$ cat src/rtl/cmd_bundle_packer.sv
// rtl/cmd_bundle_packer.sv - packs DDR4 command entries and write data into 640-bit decoder bundles
module cmd_bundle_packer #(
    parameter int CMD_SLOTS    = 4,
    parameter int SLOT_WIDTH   = 32,
    parameter int WDATA_WIDTH  = 512,
    parameter int OUT_WIDTH    = CMD_SLOTS*SLOT_WIDTH+WDATA_WIDTH,
    parameter int IDLE_TIMEOUT = 16,
    parameter int CNT_WIDTH    = 32
) (
    input  logic                   clk,
    input  logic                   rst,
    input  logic [SLOT_WIDTH-1:0]  s_cmd_data,
    input  logic                   s_cmd_last,
    input  logic                   s_cmd_valid,
    output logic                   s_cmd_ready,
    input  logic [WDATA_WIDTH-1:0] s_wdata,
    input  logic                   s_wdata_valid,
    output logic                   s_wdata_ready,
    output logic [OUT_WIDTH-1:0]   out_data,
    output logic                   out_valid,
    output logic [CNT_WIDTH-1:0]   stat_bundles,
    output logic [CNT_WIDTH-1:0]   stat_wr_stalls
);
    localparam int SLOTS_W = CMD_SLOTS*SLOT_WIDTH;
    localparam int CW      = $clog2(CMD_SLOTS);
    localparam int IW      = $clog2(IDLE_TIMEOUT+1)+1;
    localparam logic [IW-1:0] IDLE_TO   = IW'(IDLE_TIMEOUT);
    localparam logic [CW-1:0] LAST_SLOT = CW'(CMD_SLOTS-1);

    logic [SLOTS_W-1:0]     r_slots;
    logic [WDATA_WIDTH-1:0] r_wbuf;
    logic [CW-1:0]          r_cnt;
    logic                   r_has_wr;
    logic [IW-1:0]          r_idle;
    logic                   r_out_valid;
    logic [OUT_WIDTH-1:0]   r_out_data;
    logic [CNT_WIDTH-1:0]   r_stat_bundles;
    logic [CNT_WIDTH-1:0]   r_stat_wr_stalls;

    logic                   w_is_wr;
    logic                   w_wr_conflict;
    logic                   w_accept;
    logic                   w_cnt_nz;
    logic [IW-1:0]          w_idle_inc;
    logic                   w_timeout;
    logic                   w_flush;
    logic                   w_stall;
    logic [SLOTS_W-1:0]     w_slots_next;
    logic [WDATA_WIDTH-1:0] w_wbuf_next;
    logic                   w_has_wr_next;
    logic [OUT_WIDTH-1:0]   w_bundle;

    always_comb begin
        w_is_wr       = (s_cmd_data[2:0] == 3'd4);
        w_wr_conflict = s_cmd_valid && w_is_wr && r_has_wr;
        s_cmd_ready   = !rst && !w_wr_conflict && !(w_is_wr && !s_wdata_valid);
        w_accept      = s_cmd_valid && s_cmd_ready;
        s_wdata_ready = w_accept && w_is_wr;
        w_stall       = s_cmd_valid && w_is_wr && !s_cmd_ready;
        w_cnt_nz      = (r_cnt != '0);
        w_idle_inc    = r_idle + IW'(1);
        w_timeout     = (IDLE_TIMEOUT > 0) && w_cnt_nz && !w_accept && (w_idle_inc == IDLE_TO);
        // A conflicting WR closes the open bundle so it can start the next one.
        w_flush       = (w_accept && ((r_cnt == LAST_SLOT) || s_cmd_last))
                      || (w_wr_conflict && w_cnt_nz)
                      || w_timeout;

        w_slots_next  = r_slots;
        w_wbuf_next   = r_wbuf;
        w_has_wr_next = r_has_wr;
        if (w_accept) begin
            w_slots_next[r_cnt*SLOT_WIDTH +: SLOT_WIDTH] = s_cmd_data;
        end
        if (s_wdata_ready) begin
            w_wbuf_next   = s_wdata;
            w_has_wr_next = 1'b1;
        end
        w_bundle = {(w_has_wr_next ? w_wbuf_next : {WDATA_WIDTH{1'b0}}), w_slots_next};
    end

    always_ff @(posedge clk) begin
        if (rst) begin
            r_slots          <= '0;
            r_wbuf           <= '0;
            r_cnt            <= '0;
            r_has_wr         <= 1'b0;
            r_idle           <= '0;
            r_out_valid      <= 1'b0;
            r_out_data       <= '0;
            r_stat_bundles   <= '0;
            r_stat_wr_stalls <= '0;
        end else begin
            r_out_valid <= w_flush;
            if (w_flush) begin
                r_out_data     <= w_bundle;
                r_slots        <= '0;
                r_wbuf         <= '0;
                r_cnt          <= '0;
                r_has_wr       <= 1'b0;
                r_idle         <= '0;
                r_stat_bundles <= r_stat_bundles + CNT_WIDTH'(1);
            end else begin
                r_slots  <= w_slots_next;
                r_wbuf   <= w_wbuf_next;
                r_has_wr <= w_has_wr_next;
                r_cnt    <= w_accept ? r_cnt + CW'(1) : r_cnt;
                // Idle time only accumulates while a partial bundle is waiting.
                r_idle   <= (w_accept || !w_cnt_nz) ? '0 : w_idle_inc;
            end
            if (w_stall) begin
                r_stat_wr_stalls <= r_stat_wr_stalls + CNT_WIDTH'(1);
            end
        end
    end

    assign out_valid      = r_out_valid;
    assign out_data       = r_out_data;
    assign stat_bundles   = r_stat_bundles;
    assign stat_wr_stalls = r_stat_wr_stalls;
endmodule

$ cat config.mk
export PLATFORM = ihp-sg13g2
export DESIGN_NAME = cmd_bundle_packer
export DESIGN_NICKNAME = d
export VERILOG_FILES = /design/src/rtl/cmd_bundle_packer.sv
export SDC_FILE = /design/constraint.sdc
export NUM_CORES = 2
export LEC_CHECK = 0
export ABC_AREA = 1
export BUFFER_PORTS_ARGS = -buffer_cell sg13g2_buf_2
export CAP_MARGIN = 40
export CORE_ASPECT_RATIO = 0.5
export CORE_MARGIN = 25
export CORE_UTILIZATION = 30
export DETAILED_ROUTE_END_ITERATION = 7
export PLACE_DENSITY = 0.55
export SKIP_CTS_REPAIR_TIMING = 1
export SYNTH_ARGS = -nofsm -noshare
export SYNTH_HDL_FRONTEND = slang
export SYNTH_SLANG_ARGS = --single-unit
$ cat constraint.sdc
create_clock -name clk -period 2.3 [get_ports clk]
set_clock_uncertainty 0.05 [all_clocks]
set_input_delay 0.345 -clock clk [delete_from_list [all_inputs] [get_ports clk]]
set_output_delay 0.345 -clock clk [all_outputs]
set_load 0.005 [all_outputs]
# Word-level counts from Yosys, hierarchy flattened

Index checks and enable logic that the tools add are counted.

$add $sub $neg: 5
Equality and inequality tests: 3
Shifts and indexed selects: 2
Multiplexer cells: 5
Reduce and logical (&&, ||, !) cells: 26

Operators by type and width:

| kind                      | count |
|---|---|
| $mux 512                  | 2 |
| $bwmux 128                | 1 |
| $mux 128                  | 1 |
| $shift 32x34->128 const A | 1 |
| $shiftx 32x34->128        | 1 |
| $add 32x1->32 const B     | 2 |
| $neg 7->34                | 1 |
| $logic_and 1x1->1         | 12 |
| $logic_not 1->1           | 7 |
| $add 6x1->6 const B       | 1 |
| $eq 6x5->1 const B        | 1 |
| $logic_or 1x1->1          | 4 |
| $eq 3x3->1 const B        | 1 |
| $reduce_or 3->1           | 1 |
| $add 2x1->2 const B       | 1 |
| $eq 2x2->1 const B        | 1 |
| $reduce_bool 2->1         | 1 |
| $reduce_or 2->1           | 1 |
| $mux 1                    | 1 |

Register bits: 1354
Input bits: 549
Output and inout bits: 707
Logic and storage cells: 50

# Logic depth before layout (Yosys ltp)

Word-level depth: 12
Mapped depth: 23
Gate-level depth less buffers: 20

# Worst setup path before layout

OpenSTA, ideal clock, no wires.

Kind: input-to-reg
Start: input s_cmd_data[1]
End: register r_stat_wr_stalls[29] (netlist: stat_wr_stalls[29])
Library setup time: 119 ps
Arrival time: 1881 ps
Path slack: 249 ps
Stages: 20
Path through: buf_8 nor2_2 nand3_1 nor2b_2 nor2_2 nor2_2 inv_4 nor2b_2 nand2_2 nor2_2 nand2_2 nor2b_2 nand2_2 nor2b_2 nand3_1 buf_4 nor3_2 nand3_1 o21ai_1 nor2b_1

Cells in the longest elaborated chain, start to end: 8

RTL lines:

| element                         | line | text |
|---|---|---|
| from (decl)                     | 12   | `input logic [SLOT_WIDTH-1:0] s_cmd_data,` |
| $eq 3x3->1 *                    | 54   | `w_is_wr = (s_cmd_data[2:0] == 3'd4);` |
| $logic_and 1x1->1 (2 in series) | 55   | `w_wr_conflict = s_cmd_valid && w_is_wr && r_has_wr;` |
| $logic_not 1->1                 | 56   | `s_cmd_ready = !rst && !w_wr_conflict && !(w_is_wr && !s_wdata_valid);` |
| $logic_and 1x1->1               | 56   |  |
| $logic_and 1x1->1 *             | 56   |  |
| named net s_cmd_ready           | 15   | `output logic s_cmd_ready,` |
| $logic_not 1->1 *               | 59   | `w_stall = s_cmd_valid && w_is_wr && !s_cmd_ready;` |
| $logic_and 1x1->1 *             | 59   |  |
| to (signal assigned)            | 111  | `r_stat_wr_stalls <= r_stat_wr_stalls + CNT_WIDTH'(1);` |
| to (decl)                       | 38   | `logic [CNT_WIDTH-1:0] r_stat_wr_stalls;` |

The timed path passes the listed nets; every way through them passes the cells marked *.
A chain may end at the register's enable or synchronous reset.

# Worst setup path after layout

Start: register r_has_wr
End: output s_wdata_ready

Cells in the longest elaborated chain, start to end: 6

RTL lines:

| element                         | line | text |
|---|---|---|
| from (decl)                     | 33   | `logic r_has_wr;` |
| from (signal assigned)          | 105  | `r_has_wr <= w_has_wr_next;` |
| $logic_and 1x1->1               | 55   |  |
| $logic_not 1->1                 | 56   |  |
| $logic_and 1x1->1 (2 in series) | 56   |  |
| $logic_and 1x1->1               | 57   | `w_accept = s_cmd_valid && s_cmd_ready;` |
| $logic_and 1x1->1               | 58   | `s_wdata_ready = w_accept && w_is_wr;` |
| to (decl)                       | 18   | `output logic s_wdata_ready,` |

Every way passes these cells.

==> flow_metrics.env <==
export IMPL_cts_buffers=211
export IMPL_synthCells=5312
export IMPL_whs_ns=0.146
export IMPL_nets=9092
export IMPL_fp_row_count=107
export IMPL_min_path_type="input port to register"
export IMPL_htreeDepth=5
export IMPL_yosysWarnings=1
export IMPL_postSynthAreaPerCell_sq_um=18.7
export IMPL_wl_metal3_um=101000
export IMPL_synth_area_sq_um=99300
export IMPL_max_freq_mhz=479
export IMPL_metal2_length_um=181000
export IMPL_cellLeakagePower_nw=12800
export IMPL_antenna_left=0
export IMPL_cp_start_kind="register"
export IMPL_crit_top_cell="buf_1"
export IMPL_regArea_sq_um=66300
export IMPL_drc=0
export IMPL_drv_fanout=0
export IMPL_track_usage_pct=9.12
export IMPL_fin_ws_ns=0.210
export IMPL_via_count=45400
export IMPL_hold_viol=0
export IMPL_worstMarginPinSlew_ns=0.299
export IMPL_ys_types=31
export IMPL_antenna_found_initial=14
export IMPL_start_util_pct=30.2
export IMPL_overflow=0
export IMPL_cts_tree="done"
export IMPL_area_growth_pct=38.2
export IMPL_fin_tns_setup_ns=0
export IMPL_clock_path_buffers=4
export IMPL_drv_slew=0
export IMPL_required_ns=1.90
export IMPL_max_stage_delay_ns=0.23
export IMPL_n_fill_cell=20000
export IMPL_layout_commonest_cell="buf_2"
export IMPL_drive_gt1_share_pct=22.0
export IMPL_cp_max_fo=7
export IMPL_power_density_nw_per_um2=412
export IMPL_path_cells="nand4_1 -> nand3_1 -> buf_1 -> nor2_2 -> buf_2 -> buf_1 -> buf_1 -> buf_2"
export IMPL_fp_dieW_um=864
export IMPL_rsz0062_at_grt="false"
export IMPL_total_power_w=0.0566
export IMPL_pin_count=1256
export IMPL_dr_pass1_iters=5
export IMPL_crit_arrival_ns=1.69
export IMPL_wl_per_cell_um=34.3
export IMPL_route_metal4_wl_um=11400
export IMPL_yosys_register_bits=1354
export IMPL_period_needed_ns=2.09
export IMPL_cpMaxStageDelayCell="dfrbpq_1"
export IMPL_cts_root_buf="buf_16"
export IMPL_die_y_um=457
export IMPL_ir_worst_vdd_mv=15.7
export IMPL_coreArea_sq_um=329000
export IMPL_wl_um=293000
export IMPL_dp_hpwl_um=244000
export IMPL_clk_latency_ns=0.41
export IMPL_top_layer_used="Metal5"
export IMPL_well_tap_count=0
export IMPL_grt_max_degree=9
export IMPL_status="finished clean"
export IMPL_relSlewSlack_pct=88.1
export IMPL_ys_seq_area_share_pct=66.8
export IMPL_drtIter0Drc=2869
export IMPL_viasPerCell=5.30
export IMPL_grt_pass1_vias=45600
export IMPL_multi_input_area_sq_um=29400
export IMPL_crit_family="buffers and inverters"
export IMPL_max_cap_violations=0
export IMPL_clkTransAtPathRegs_ns=0.02
export IMPL_port_buffers=1255
export IMPL_crit_type="register to primary output"
export IMPL_clock_sinks=1354
export IMPL_final_setup_viol_count=0
export IMPL_critical_path_buf_inv_count=5
export IMPL_dp_slack_ns=-0.180
export IMPL_period_share_pct=90.9
export IMPL_cp_end_kind="primary output"
export IMPL_grt_pass1_wl_um=399000
export IMPL_synthFlopType="dfrbpq_1"
export IMPL_final_cell_mix="buf_2, dfrbpq_1, tiehi"
export IMPL_die_area_sq_um=394000
export IMPL_gp_congestion=0.528
[power by group]
group | internal [W] | total (W) | switching, W
Clock | 0.0148 | 0.0223 | 0.00752
Sequential | 0.0322 | 0.0323 | 0.0000503
Combinational | 0.000874 | 0.00199 | 0.00112
[kinds of logic after synthesis]
| kind of cell | after synthesis | synth area share [%] |
|---|---|---|
| compound gates | 1255 | 11.5 |
| xor+xnor | 4 | 0.0585 |
| buf+inv | 511 | 3.58 |
| flops | 1354 | 66.8 |
| mux | 46 | 0.844 |
| other cells | 1 | 0.00731 |
| simple gates | 2141 | 17.2 |
[area by class of cell]
class / instances / share of cell area, %
sequential: 1354 / 48.4
multi-input combinational: 3446 / 21.4
timing repair buffer: 2041 / 14.8
clock buffer: 234 / 7.74
tie: 1354 / 7.16
inverter: 135 / 0.540
antenna: 3 / 0.0119
[worst reg2reg max path: cells and delay by family (launching register included)]
kind | cells | stage delay, ns
AND/OR/NAND/NOR | 8 | 0.84
buffers and inverters | 6 | 0.74
flip-flops | 1 | 0.20
AO/OA/AOI/OAI | 1 | 0.06
[state kept, by name, summed over array words and instances (netlist names)]
register and cells:
r_wbuf 512, r_has_wr 1, r_slots 128, stat_wr_stalls 32
r_idle 6, out_data 640, stat_bundles 32, r_cnt 2
out_valid 1
[per-stage QoR]
stage / area [sq um] / util [%] / instances
global route: 137000 / 41.7 / 8566
finish: 137000 / 41.7 / 8567
CTS: 137000 / 41.7 / 8562
floorplan: 109000 / - / 6665
detailed placement: 127000 / 38.5 / 8328
global placement: 126000 / 38.5 / 8312
[layer usage]
metal,vias to the layer above,global-route usage (%)
Metal5,-,0
Metal4,10,0.331
Metal3,992,11.6
Metal2,20900,26.0
Metal1,23500,-
[worst paths after layout]
kind	from	to	slack (ns)	cells past startpoint
worst max-delay path	r_has_wr	s_wdata_ready	0.21	8
worst min-delay path	s_wdata[469]	r_wbuf[469]	0.15	4
worst max register to register	r_idle[0]	out_data[112]	0.28	15
worst min register to register	r_idle[0]	r_idle[0]	0.23	1
[Yosys cell counts (4+ instances only)]
master    instances  area share (%)
buf_2            14            0.13
and2_1           57            0.52
and3_1            7           0.090
mux2_1           44            0.80
nor2b_2           8            0.10
nand2_1         706             5.2
buf_1           357             2.6
a21oi_1          32            0.29
inv_1           134            0.73
nand4_1          13            0.14
nor3_2            5           0.082
nand2_2           4           0.044
dfrbpq_1       1354              67
o21ai_1        1223              11
nor2_1          662             4.8
nor2b_1          25            0.23
nor2_2            6           0.066
nand3_1          17            0.16
nor3_1           65            0.59
nand2b_1        560             5.1
No activity file was read; power rests on OpenSTA's default activity.
